<file path="src/rtl/ps2_host_tx_if.sv">
// Command-byte request/status bundle between the PS/2 host transmitter and its user.
// master = command issuer, slave = transmitter.
`timescale 1ns/1ps
interface ps2_host_tx_if;
    logic [7:0] tx_data;
    logic       tx_valid;
    logic       tx_ready;
    logic       busy;
    logic       done;
    logic       err_noack;
    logic       err_timeout;

    modport master (
        output tx_data, tx_valid,
        input  tx_ready, busy, done, err_noack, err_timeout
    );

    modport slave (
        input  tx_data, tx_valid,
        output tx_ready, busy, done, err_noack, err_timeout
    );
endinterface

</file>
<file path="src/rtl/ps2_host_tx.sv">
// PS/2 host-to-device command transmitter: inhibit, request-to-send, clocked shift-out
// of data/parity/stop, ACK sampling, with a watchdog over the device-clocked phase.
`timescale 1ns/1ps
module ps2_host_tx #(
    parameter int INHIBIT_CYCLES = 10000,
    parameter int START_CYCLES   = 16,
    parameter int TIMEOUT_CYCLES = 2_000_000
) (
    input  logic         clk,
    input  logic         rstn,
    ps2_host_tx_if.slave tx,
    input  logic         ps2_clk,
    input  logic         ps2_data,
    output logic         ps2_clk_oe,
    output logic         ps2_data_oe
);
    localparam int CNT_MAX = (INHIBIT_CYCLES > START_CYCLES) ? INHIBIT_CYCLES : START_CYCLES;
    localparam int CNT_W   = $clog2(CNT_MAX) + 1;
    localparam int WD_W    = $clog2(TIMEOUT_CYCLES) + 1;

    typedef enum logic [2:0] {IDLE, INHIBIT, START, SHIFT, ACK, WAIT_IDLE} state_t;

    state_t           state, state_nxt;
    logic             clk_meta, clk_s, clk_d, data_meta, data_s;
    logic             fall, line_idle, in_xfer, wd_hit, accept, shift_fall;
    logic [CNT_W-1:0] cnt;
    logic [WD_W-1:0]  wd;
    logic [3:0]       bit_cnt;
    logic [9:0]       sr;
    logic             data_q, ack_ok;
    logic             done_q, noack_q, tout_q;
    logic             done_set, noack_set, tout_set;

    assign fall       = clk_d & ~clk_s;
    assign line_idle  = clk_s & data_s;
    assign in_xfer    = (state == SHIFT) || (state == ACK) || (state == WAIT_IDLE);
    assign wd_hit     = in_xfer && (wd == WD_W'(TIMEOUT_CYCLES - 1));
    assign accept     = (state == IDLE) && tx.tx_valid && tx.tx_ready;
    assign shift_fall = (state == SHIFT) && fall && !wd_hit;

    // Pin synchronizers plus one extra clock-pin stage for edge detection
    always_ff @(posedge clk or negedge rstn) begin
        if (!rstn) begin
            clk_meta  <= 1'b0;
            clk_s     <= 1'b0;
            clk_d     <= 1'b0;
            data_meta <= 1'b0;
            data_s    <= 1'b0;
        end else begin
            clk_meta  <= ps2_clk;
            clk_s     <= clk_meta;
            clk_d     <= clk_s;
            data_meta <= ps2_data;
            data_s    <= data_meta;
        end
    end

    always_ff @(posedge clk or negedge rstn) begin
        if (!rstn) state <= IDLE;
        else       state <= state_nxt;
    end

    always_comb begin
        state_nxt = state;
        case (state)
            IDLE:      if (accept) state_nxt = INHIBIT;
            INHIBIT:   if (cnt == CNT_W'(INHIBIT_CYCLES - 1)) state_nxt = START;
            START:     if (cnt == CNT_W'(START_CYCLES - 1)) state_nxt = SHIFT;
            SHIFT:     if (wd_hit) state_nxt = IDLE;
                       else if (fall && bit_cnt == 4'd9) state_nxt = ACK;
            ACK:       if (wd_hit) state_nxt = IDLE;
                       else if (fall) state_nxt = WAIT_IDLE;
            WAIT_IDLE: if (wd_hit || line_idle) state_nxt = IDLE;
            default:   state_nxt = IDLE;
        endcase
    end

    // Ready is withheld during the status pulse so a held request starts one cycle later
    always_comb begin
        ps2_clk_oe  = 1'b0;
        ps2_data_oe = 1'b0;
        tx.tx_ready = 1'b0;
        done_set    = 1'b0;
        noack_set   = 1'b0;
        case (state)
            IDLE:      tx.tx_ready = ~(done_q | noack_q | tout_q);
            INHIBIT:   ps2_clk_oe  = 1'b1;
            START: begin
                ps2_clk_oe  = 1'b1;
                ps2_data_oe = 1'b1;
            end
            SHIFT:     ps2_data_oe = data_q;
            WAIT_IDLE: begin
                done_set  = !wd_hit && line_idle && ack_ok;
                noack_set = !wd_hit && line_idle && !ack_ok;
            end
            default: ;
        endcase
        tout_set       = wd_hit;
        tx.busy        = (state != IDLE);
        tx.done        = done_q;
        tx.err_noack   = noack_q;
        tx.err_timeout = tout_q;
    end

    always_ff @(posedge clk or negedge rstn) begin
        if (!rstn) begin
            cnt     <= '0;
            wd      <= '0;
            bit_cnt <= '0;
            sr      <= '0;
            data_q  <= 1'b0;
            ack_ok  <= 1'b0;
            done_q  <= 1'b0;
            noack_q <= 1'b0;
            tout_q  <= 1'b0;
        end else begin
            done_q  <= done_set;
            noack_q <= noack_set;
            tout_q  <= tout_set;

            if (state_nxt != state)
                cnt <= '0;
            else if (state == INHIBIT || state == START)
                cnt <= cnt + CNT_W'(1);

            wd <= in_xfer ? wd + WD_W'(1) : '0;

            if (accept) begin
                sr      <= {1'b1, ~^tx.tx_data, tx.tx_data};
                bit_cnt <= '0;
            end else if (shift_fall) begin
                sr      <= {1'b0, sr[9:1]};
                bit_cnt <= bit_cnt + 4'd1;
            end

            // Start bit stays driven from START into SHIFT until the first device fall
            if (state == START)
                data_q <= 1'b1;
            else if (shift_fall)
                data_q <= ~sr[0];
            else if (state != SHIFT)
                data_q <= 1'b0;

            if (state == ACK && fall && !wd_hit)
                ack_ok <= ~data_s;
        end
    end
endmodule

</file>
<file path="src/flat_wrapper.sv">
// flat-port wrapper written by rule: the top's interface ports become plain ports
module ps2_host_tx_flat 
#(
    parameter int INHIBIT_CYCLES = 10000,
    parameter int START_CYCLES   = 16,
    parameter int TIMEOUT_CYCLES = 2_000_000
)
  (clk, rstn, ps2_clk, ps2_data, ps2_clk_oe, ps2_data_oe, tx_tx_data, tx_tx_valid, tx_tx_ready, tx_busy, tx_done, tx_err_noack, tx_err_timeout);
  ps2_host_tx_if tx_i ();
  input  logic clk;
  input  logic rstn;
  input  logic ps2_clk;
  input  logic ps2_data;
  output logic ps2_clk_oe;
  output logic ps2_data_oe;
  input wire logic [$bits(tx_i.tx_data)-1:0] tx_tx_data;
  input wire logic [$bits(tx_i.tx_valid)-1:0] tx_tx_valid;
  output wire logic [$bits(tx_i.tx_ready)-1:0] tx_tx_ready;
  output wire logic [$bits(tx_i.busy)-1:0] tx_busy;
  output wire logic [$bits(tx_i.done)-1:0] tx_done;
  output wire logic [$bits(tx_i.err_noack)-1:0] tx_err_noack;
  output wire logic [$bits(tx_i.err_timeout)-1:0] tx_err_timeout;
  assign tx_i.tx_data = tx_tx_data;
  assign tx_i.tx_valid = tx_tx_valid;
  assign tx_tx_ready = tx_i.tx_ready;
  assign tx_busy = tx_i.busy;
  assign tx_done = tx_i.done;
  assign tx_err_noack = tx_i.err_noack;
  assign tx_err_timeout = tx_i.err_timeout;
  ps2_host_tx #(.INHIBIT_CYCLES(INHIBIT_CYCLES), .START_CYCLES(START_CYCLES), .TIMEOUT_CYCLES(TIMEOUT_CYCLES)) u_core (.clk(clk), .rstn(rstn), .tx(tx_i), .ps2_clk(ps2_clk), .ps2_data(ps2_data), .ps2_clk_oe(ps2_clk_oe), .ps2_data_oe(ps2_data_oe));
endmodule
</file>
<file path="config.mk">
export PLATFORM = ihp-sg13g2
export DESIGN_NAME = ps2_host_tx_flat
export DESIGN_NICKNAME = d
export VERILOG_FILES = /design/src/rtl/ps2_host_tx_if.sv /design/src/rtl/ps2_host_tx.sv /design/src/flat_wrapper.sv
export SDC_FILE = /design/constraint.sdc
export NUM_CORES = 1
export LEC_CHECK = 0
export BUFFER_PORTS_ARGS = -buffer_cell sg13g2_buf_1
export CORE_ASPECT_RATIO = 2
export CORE_MARGIN = 25
export CORE_UTILIZATION = 55
export CTS_CLUSTER_SIZE = 7
export DETAILED_ROUTE_END_ITERATION = 16
export GPL_TIMING_DRIVEN = 1
export PLACE_DENSITY = 0.76
export SYNTH_ARGS = -nofsm -noshare
export SYNTH_HDL_FRONTEND = slang
export SYNTH_SLANG_ARGS = --single-unit
</file>
<file path="constraint.sdc">
create_clock -name clk -period 1.9 [get_ports clk]
set_input_delay 0.19 -clock clk [delete_from_list [all_inputs] [get_ports clk]]
set_output_delay 0.19 -clock clk [all_outputs]
set_load 0.05 [all_outputs]
</file>
==> flow_metrics.tcl, run 1 <==
set metrics [dict create \
    r2r_end "u_core.cnt[14]$_DFFE_PN0P_" \
    wire_per_inst_um 23.7 \
    seqPwrFrac_pct 50.7 \
    hp-class "primary input to register" \
    synth_area_um2 5760 \
    failed_checks "fanout limit" \
    worstPathRequired_ns 2.06 \
    setup_violations 0 \
    track_usage_pct 5.36 \
    grt_use_metal2_pct 15.0 \
    switching_share_pct 13.6 \
    antenna_found_initial 0 \
    slew_violations 0 \
    hold_slack_ns 0.112 \
    synth_cell_types 31 \
    critical_path.max_fanout 7 \
    ios 20 \
    busiest_layer "Metal2" \
    start_util_pct 57.6 \
    drv_fanout 1 \
    tapCellCount 0 \
    route.metal3.wl_um 3030 \
    finalClockSkew_ns 0.00625 \
    layout-drive-gt1-share_pct 9.48 \
    n_antenna_cell 0 \
    synth_compound_area_share_pct 1.89 \
    dieHeight_um 195 \
    worst_slew_pin_slew_ns 0.327 \
    irDropWorstVdd_mv 3.88 \
    path_class "register to register" \
    synth_comb_area_leader "simple AND/OR/NAND/NOR gates" \
    arrival_ns 1.84 \
    globalRoutemetal4Util_pct 0 \
    grt_first_pass_wirelength_um 14000 \
    h-tree-depth 4 \
    yosysSeqAreaShare_pct 54.5 \
    setup_tns_ns 0 \
    cap_violations 0 \
    wl_metal4_um 66 \
    start_kind "register" \
    final_nets 363 \
    area_delta_synth_final_pct 16.6 \
    layout.cells.non_filler 348 \
    viasPerCell 6.14 \
    clk_pin_slew_ns 0.03 \
    max_freq_mhz 594 \
    cpPeakStageDelay_ns 0.27 \
    rsz0062_at_grt "false" \
    first_global_vias 2320 \
    drtIter0Drc 94 \
    leakagePower_nw 252 \
    worstHoldStart "tx_tx_data[4]" \
    min_to "u_core.sr[4]$_DFFE_PN0P_" \
    dieArea_um2 23800 \
    reg2regPathDepth 7 \
    synth_xor_area_share_pct 11.9 \
    drc 0 \
    rr_startpoint "u_core.cnt[1]$_DFFE_PN0P_" \
    crit_path_top_delay_cell "mux2_2" \
    synthFlopType "dfrbpq_1" \
    gp_congestion 0.488 \
    post-route-min-period_ns 1.68 \
    r2r_slack_ns 0.22 \
    muxShareOfSynthArea_pct 6.33 \
    cp-end-kind "register" \
    grt_max_degree 17 \
    die_w_um 122 \
    hold_depth 2 \
    post-dp-hpwl_um 6310 \
    cts_resized 0 \
    clk_latency_ns 0.29 \
    cp_cell_sequence "nand4_1, or4_1, or2_1, a221oi_1, mux2_2, buf_1, nor2_1" \
    dpl.cell_count 329 \
    fillCellCount 466 \
    gr-total-overflow 0 \
    drt-metal2-wl_um 5150 \
    switchingPower_mw 0.487 \
    synthSimpleGateAreaFrac_pct 22.3 \
    antenna_left 0 \
    ys_ff_latch 64 \
    syn-num-nets 310 \
    clockBufferDepth 2 \
    yosys_warnings 1 \
    cts_buffers 17 \
    cts_tree "built" \
    internal_power_mw 3.09 \
    clockRootBuffer "buf_8" \
    cts_sinks 64 \
    syn_area_per_cell_um2 19.4 \
    dr.pass1.iters 4 \
    grt_use_metal3_pct 7.19 \
    core_area_um2 10000 \
    wirelength_um 8240 \
    comb_power_share_pct 1.4 \
    via_count 2138 \
    placement.io_buffers 19 \
    rows 37 \
    synth_cells 297 \
    status "finished with violations" \
    clockPowerShare_pct 47.9 \
    power_density_nw_per_um2 532 \
    slew_headroom_pct 86.9 \
    hold_viol 0 \
    fin_crit_sh_pct 88.6 \
]
==> flip-flops by register name, indices dropped and copies added, names as in the netlist, 3 cells and up <==
register / cells
u_core.state: 3
u_core.bit_cnt: 4
u_core.wd: 22
u_core.cnt: 15
u_core.sr: 10
==> cells in the final DEF, fill, tap and decap left out, types with 3 or more instances in the layout <==
master and n:
nor4_2 3, inv_1 8, buf_1 41, and2_1 10, nand2b_1 6, xnor2_1 25
nor4_1 3, buf_16 16, and4_1 3, nor2_1 37, nand2_1 19, or4_1 4
nor2_2 10, nor3_1 7, xor2_1 22, nand4_1 15, nand3_1 11, and3_1 3
dfrbpq_1 64, o21ai_1 3, or2_1 3, mux2_1 19
==> metal layers <==
| layer | vias up | part of all wire [%] |
|---|---|---|
| Metal1 | 1171 | - |
| Metal2 | 946 | 62 |
| Metal3 | 21 | 37 |
| Metal4 | 0 | 0.80 |
| Metal5 | - | 0 |
==> timing repair <==
action / in CTS / in global routing
endpoints found under the hold margin: 2 / 0
setup buffers: 0 / 0
hold buffers: 2 / 0
==> cell usage after synthesis, drive strengths merged, types with 4 or more instances <==
master  instances  area [µm²]
xnor2          25         363
dfrbpq         64        3140
nand4          15         163
and2           10        90.7
nor2           47         377
xor2           22         319
inv             8        43.5
nand2          19         138
nor3            7        63.5
nand3          11        99.8
nand2b          6        54.4
or4             4        58.1
mux2           20         365
buf            11         140
nor4            6        98.0
==> final cells by class <==
| type | count | area [µm²] | area share [%] |
|---|---|---|---|
| Multi-Input combinational cell | 214 | 2440 | 36.3 |
| Clock buffer | 17 | 749 | 11.2 |
| Inverter | 8 | 43.5 | 0.648 |
| Sequential cell | 64 | 3140 | 46.7 |
| Timing Repair Buffer | 45 | 348 | 5.19 |
==> metrics by stage <==
step / power [mW] / setup WS [ns] / instance area (µm²) / utilization, %
6_report: 3.57 / 0.217 / 6720 / 67.1
2_1_floorplan: 1.84 / 0.480 / 5760 / -
5_1_grt: 3.65 / 0.0620 / 6720 / 67.1
3_5_place_dp: 1.87 / 0.233 / 5930 / 59.3
4_1_cts: 3.59 / 0.206 / 6720 / 67.1
3_3_place_gp: 1.87 / 0.221 / 5930 / 59.3
==> worst max-delay path, delay by kind of cell (launching register included) <==
kind	cells	cell delay, ns
flops	1	0.21
compound gates	1	0.21
buf+inv	1	0.16
mux	1	0.27
simple gates	4	0.69
==> worst max-delay path by stage <==
stage | start | end | slack, ns | cells after the start
after global placement | u_core.cnt[1]$_DFFE_PN0P_ | u_core.cnt[14]$_DFFE_PN0P_ | 0.22 | 7
after global routing | u_core.wd[0]$_DFF_PN0_ | u_core.sr[3]$_DFFE_PN0P_ | 0.06 | 8
final | u_core.cnt[1]$_DFFE_PN0P_ | u_core.cnt[14]$_DFFE_PN0P_ | 0.22 | 7
after floorplan | u_core.wd[17]$_DFF_PN0_ | u_core.cnt[7]$_DFFE_PN0P_ | 0.48 | 8
after CTS | u_core.cnt[1]$_DFFE_PN0P_ | u_core.cnt[14]$_DFFE_PN0P_ | 0.21 | 7
after detailed placement | u_core.cnt[1]$_DFFE_PN0P_ | u_core.cnt[14]$_DFFE_PN0P_ | 0.23 | 7
==> power groups by stage <==
stage                     registers (mW)  clock network [mW]  logic, mW
after global routing                1.81                1.79     0.0546
final                               1.81                1.71     0.0485
after floorplan                     1.83                   0     0.0146
after detailed placement            1.83                   0     0.0467
after global placement              1.83                   0     0.0455
after CTS                           1.81                1.73     0.0492
==> kinds of logic after synthesis <==
| group | after synthesis |
|---|---|
| flip-flops | 64 |
| buffers and inverters | 19 |
| AO/OA/AOI/OAI | 10 |
| XOR/XNOR | 47 |
| AND/OR/NAND/NOR | 137 |
| multiplexers | 20 |
No activity file was read; power rests on OpenSTA's default activity.
==> run 2: changes to the inputs <==
CORE_UTILIZATION = 60   (was 55)
PLACE_DENSITY = 0.82   (was 0.76)
==> run 2 against run 1 <==
  * The run still ends with fanout limit unresolved
  * Core utilization increased by 0.78 points
  * Combinational power is 4.9% lower
  * Clock skew is 0.0023 ns lower
  * Maximum frequency fell by 2.1%
  * Power decreased by 20%
  * Wire length increased by 3.4%
  * Final cell count down 0.57%
  * Global-route usage up 0.51 points
  * Die area shrank 5.6%
  * Clock power is 42% lower
  * Sequential share of layout area up 2.7 points
  * Sequential cell count unchanged
==> flow_metrics.tcl, run 2 (synthesized netlist as in run 1, its figures left out) <==
set metrics [dict create \
    status "finished with violations" \
    failed_checks "fanout limit" \
    dieArea_um2 22500 \
    final_common_cell "dfrbpq_1" \
    gr-total-overflow 0 \
    slew_violations 0 \
    fin_crit_sh_pct 90.4 \
    path_class "register to register" \
    h-tree-depth 4 \
    cts_setup_buffers 0 \
    final_nets 361 \
    dr.pass1.iters 4 \
    worstPathRequired_ns 2.11 \
    dp_slack_ns 0.226 \
    wire_per_inst_um 24.6 \
    clockRootBuffer "buf_4" \
    worstHoldStart "tx_tx_data[7]" \
    antenna_left 0 \
    min_to "u_core.sr[7]$_DFFE_PN0P_" \
    clk_pin_slew_ns 0.03 \
    first_global_vias 2216 \
    r2r_slack_ns 0.18 \
    setup_violations 0 \
    antenna_found_initial 0 \
    clockBufferDepth 2 \
    cts_resized 0 \
    hold_viol 0 \
    rsz0062_at_grt "false" \
    wirelength_um 8520 \
    track_usage_pct 5.87 \
    r2r_end "u_core.sr[3]$_DFFE_PN0P_" \
    tapCellCount 0 \
    start_kind "register" \
    irDropWorstVdd_mv 3.00 \
    dieHeight_um 189 \
    setup_slack_ns 0.182 \
    largestRegisters "u_core.wd x22, u_core.cnt x15, u_core.sr x10" \
    clockPowerShare_pct 34.8 \
    final_cell_mix "64 x dfrbpq_1, 39 x buf_1, 37 x nor2_1" \
    top_register "u_core.wd" \
    drtIter0Drc 118 \
    viasPerCell 6.26 \
    post-dp-hpwl_um 6370 \
    leakagePower_nw 220 \
    fillCellCount 449 \
    hold_slack_ns 0.0650 \
    post-route-min-period_ns 1.72 \
    cp-end-kind "register" \
    max_freq_mhz 582 \
    rr_startpoint "u_core.wd[10]$_DFF_PN0_" \
    grt_max_degree 17 \
    finalClockSkew_ns 0.00391 \
    seqPwrFrac_pct 63.6 \
    multi_input_area_um2 2440 \
    critical_path.max_fanout 8 \
    drv_fanout 1 \
    placement.io_buffers 19 \
    gp_congestion 0.475 \
    start_util_pct 61.6 \
    layout-drive-gt1-share_pct 9.54 \
    switching_share_pct 13.6 \
    cts_tree "built" \
    ctsHoldBuffers 2 \
    rows 36 \
    arrival_ns 1.93 \
    hold_depth 2 \
    setup_tns_ns 0 \
    reg2regPathDepth 8 \
    cts_buffers 17 \
    grt_first_pass_wirelength_um 14500 \
    hp-class "primary input to register" \
    p_total_mw 2.85 \
    switchingPower_mw 0.386 \
    internal_power_mw 2.46 \
    cap_violations 0 \
    largest_reg_flops 22 \
    slew_headroom_pct 78.4 \
    clk_latency_ns 0.33 \
    drc 0 \
    worst_slew_pin_slew_ns 0.541 \
    core_area_um2 9340 \
    power_density_nw_per_um2 449 \
    area_delta_synth_final_pct 10.2 \
    final-seq-area_um2 3140 \
    comb_power_share_pct 1.6 \
    n_antenna_cell 0 \
    ios 20 \
    cts_sinks 64 \
    via_count 2167 \
    die_w_um 119 \
]
run 2: power by group through the flow:
stage | sequential [mW] | clock (mW) | combinational (mW)
detailed placement | 1.83 | 0 | 0.0445
global placement | 1.83 | 0 | 0.0429
global route | 1.81 | 1.06 | 0.0515
floorplan | 1.83 | 0 | 0.0146
CTS | 1.81 | 1.00 | 0.0469
finish | 1.81 | 0.990 | 0.0461
run 2: area by class of cell:
type,instances,share of cell area [%]
clock buffers,17,6.18
inverters,8,0.686
multi-input cells,214,38.4
flip-flops and latches,64,49.4
repair buffers,43,5.26
run 2: worst max-delay path by stage:
stage | start | end | cells past startpoint
after detailed placement | u_core.wd[17]$_DFF_PN0_ | u_core.sr[3]$_DFFE_PN0P_ | 8
after global routing | u_core.wd[6]$_DFF_PN0_ | u_core.sr[3]$_DFFE_PN0P_ | 8
after floorplan | u_core.wd[17]$_DFF_PN0_ | u_core.cnt[7]$_DFFE_PN0P_ | 8
after global placement | u_core.cnt[1]$_DFFE_PN0P_ | u_core.cnt[2]$_DFFE_PN0P_ | 7
after CTS | u_core.wd[10]$_DFF_PN0_ | u_core.sr[3]$_DFFE_PN0P_ | 8
final | u_core.wd[10]$_DFF_PN0_ | u_core.sr[3]$_DFFE_PN0P_ | 8
run 2: through the flow:
step	utilization (%)	instance area, µm²	std cells
2_1_floorplan	-	5760	297
3_3_place_gp	63.4	5920	327
3_5_place_dp	63.4	5920	327
4_1_cts	67.9	6340	346
5_1_grt	67.9	6340	346
6_report	67.9	6340	346
run 2: per-layer routing:
layer / global-route usage [%] / up-vias / wire length [µm]
Metal2: 17.7 / 956 / 5500
Metal4: 0 / 0 / 248
Metal3: 6.93 / 50 / 2770
Metal1: - / 1161 / -
Metal5: 0 / - / 0
run 2: critical path: stages (launching register included):
cell      delay, ns
dfrbpq_1       0.21
nand4_1        0.27
nor2_1         0.11
nand4_1        0.20
buf_1          0.19
nand2_1        0.13
buf_2          0.17
mux2_1         0.20
mux2_1         0.12
==> run 3: changes to the inputs <==
SETUP_SLACK_MARGIN = 0.2   (was not set)
==> run 3 against run 2 <==
  * The run still ends with fanout limit unresolved
  * Core utilization up 1.3 points
  * Sequential power barely moved
  * Critical path depth increased by 1
  * Count of clock-buffer cells in the layout unchanged
  * Clock power barely moved
  * Die area is the same
  * Via count increased by 1.6%
  * Setup slack better by 0.096 ns
  * Non-clock buffer count rose by 14
  * Sequential share of layout area shrank 0.93 points
==> flow_metrics.tcl, run 3 (synthesized netlist as in run 1, its figures left out) <==
set metrics [dict create \
    fin_util_pct 69.2 \
    post-route-min-period_ns 1.62 \
    largestRegisters "u_core.wd x22, u_core.cnt x15, u_core.sr x10" \
    dieHeight_um 189 \
    h-tree-depth 4 \
    critical_path.max_fanout 5 \
    finalClockSkew_ns 0.00347 \
    setup_tns_ns 0 \
    worstPathRequired_ns 2.11 \
    clk_pin_slew_ns 0.03 \
    fin_crit_sh_pct 85.4 \
    layout.cells.non_filler 360 \
    cts_tree "built" \
    n_antenna_cell 0 \
    dr.pass1.iters 4 \
    cpPeakStageDelay_ns 0.26 \
    start_kind "register" \
    area_delta_synth_final_pct 12.3 \
    r2r_slack_ns 0.28 \
    cp-end-kind "register" \
    final_common_cell "dfrbpq_1" \
    route.metal3.wl_um 2780 \
    cts_sinks 64 \
    clockRootBuffer "buf_4" \
    wl_metal4_um 317 \
    wirelength_um 8780 \
    failed_checks "fanout limit" \
    irDropWorstVdd_mv 3.18 \
    startpoint "u_core.cnt[0]$_DFFE_PN0P_" \
    largest_reg_flops 22 \
    leakagePower_nw 214 \
    critPathTopFamily "simple AND/OR/NAND/NOR gates" \
    rsz0062_at_grt "false" \
    first_global_vias 2220 \
    fillCellCount 443 \
    ios 20 \
    track_usage_pct 5.88 \
    cap_violations 0 \
    grt_first_pass_wirelength_um 14500 \
    status "finished with violations" \
    worst_slew_pin_slew_ns 0.287 \
    core_area_um2 9340 \
    r2r_end "u_core.cnt[7]$_DFFE_PN0P_" \
    max_freq_mhz 616 \
    clockBufferDepth 2 \
    antenna_left 0 \
    grt_max_degree 17 \
    drc 0 \
    cts_buffers 17 \
    power_density_nw_per_um2 440 \
    rr_startpoint "u_core.cnt[0]$_DFFE_PN0P_" \
    dpl.cell_count 327 \
    cp_common_cell "buf_1" \
    layout-drive-gt1-share_pct 9.72 \
    gp_congestion 0.475 \
    slew_headroom_pct 88.6 \
    hold_slack_ns 0.0669 \
    dieArea_um2 22500 \
    die_w_um 119 \
    crit_path_top_delay_cell "mux2_2" \
    multi_input_area_um2 2440 \
    drt-metal2-wl_um 5680 \
    setup_violations 0 \
    wire_per_inst_um 24.4 \
    place_area_um2 5920 \
    start_util_pct 61.6 \
    crit_buf_inv 3 \
    tapCellCount 0 \
    drtIter0Drc 163 \
    gr-total-overflow 0 \
    hold_viol 0 \
    final_cell_mix "64 x dfrbpq_1, 51 x buf_1, 37 x nor2_1" \
    final-seq-area_um2 3140 \
    antenna_found_initial 0 \
    finalInstanceArea_um2 6460 \
    post-dp-hpwl_um 6370 \
    rows 36 \
    final_nets 375 \
    clk_latency_ns 0.33 \
    drv_fanout 1 \
    top_register "u_core.wd" \
    via_count 2202 \
    arrival_ns 1.83 \
    hp-class "primary input to register" \
    slew_violations 0 \
    crit_path_end "u_core.cnt[7]$_DFFE_PN0P_" \
    path_class "register to register" \
    viasPerCell 6.12 \
    placement.io_buffers 19 \
    reg2regPathDepth 9 \
    cp_cell_sequence "nand4_1, buf_4, or4_1, or2_1, a221oi_1, mux2_2, buf_1, buf_1, nor2_2" \
    crit_cells 9 \
]
[run 3: power breakdown]
group | internal, mW | switching, mW
clock | 0.633 | 0.356
combinational | 0.0178 | 0.0284
sequential | 1.81 | 0.00132
[run 3: worst min path at each step]
stage          depth (start not counted)                  startpoint  slack [ns]                        to
2_1_floorplan                          0   u_core.clk_meta$_DFF_PN0_        0.18    u_core.clk_s$_DFF_PN0_
3_3_place_gp                           0  u_core.data_meta$_DFF_PN0_        0.18   u_core.data_s$_DFF_PN0_
3_5_place_dp                           0   u_core.clk_meta$_DFF_PN0_        0.18    u_core.clk_s$_DFF_PN0_
5_1_grt                                2               tx_tx_data[7]        0.04  u_core.sr[7]$_DFFE_PN0P_
6_report                               2               tx_tx_data[7]        0.07  u_core.sr[7]$_DFFE_PN0P_
4_1_cts                                2               tx_tx_data[7]        0.05  u_core.sr[7]$_DFFE_PN0P_
[run 3: cell type report]
class,count,share of cell area (%)
multi-input combinational,214,37.7
clock buffer,17,6.06
inverter,8,0.674
sequential,64,48.5
timing repair buffer,57,7.04
[run 3: metal layers]
metal / global-route usage, % / up-vias / part of all wire (%)
Metal1: - / 1193 / -
Metal3: 6.93 / 51 / 32
Metal2: 17.8 / 958 / 65
Metal4: 0 / 0 / 3.6
Metal5: 0 / - / 0
[run 3: timing repair]
item | CTS | global route
setup buffers | 1 | 13
endpoints found under the setup margin | 6 | 17
pin swaps | 1 | 6
hold buffers | 2 | 0
resized for setup | 1 | 2
endpoints found under the hold margin | 2 | 0
[run 3: stage by stage]
step                      power, mW  worst slack, ns
after floorplan                1.84            0.480
after global placement         1.87            0.287
after detailed placement       1.87            0.226
after CTS                      2.86            0.206
after global routing           2.92            0.124
final                          2.84            0.278
[run 3: worst reg2reg max path, stage delays in order (launching register included)]
cell and delay (ns):
dfrbpq_1 0.22, nand4_1 0.16, buf_4 0.12, or4_1 0.17, or2_1 0.13, a221oi_1 0.21, mux2_2 0.26, buf_1 0.09
buf_1 0.09, nor2_2 0.06
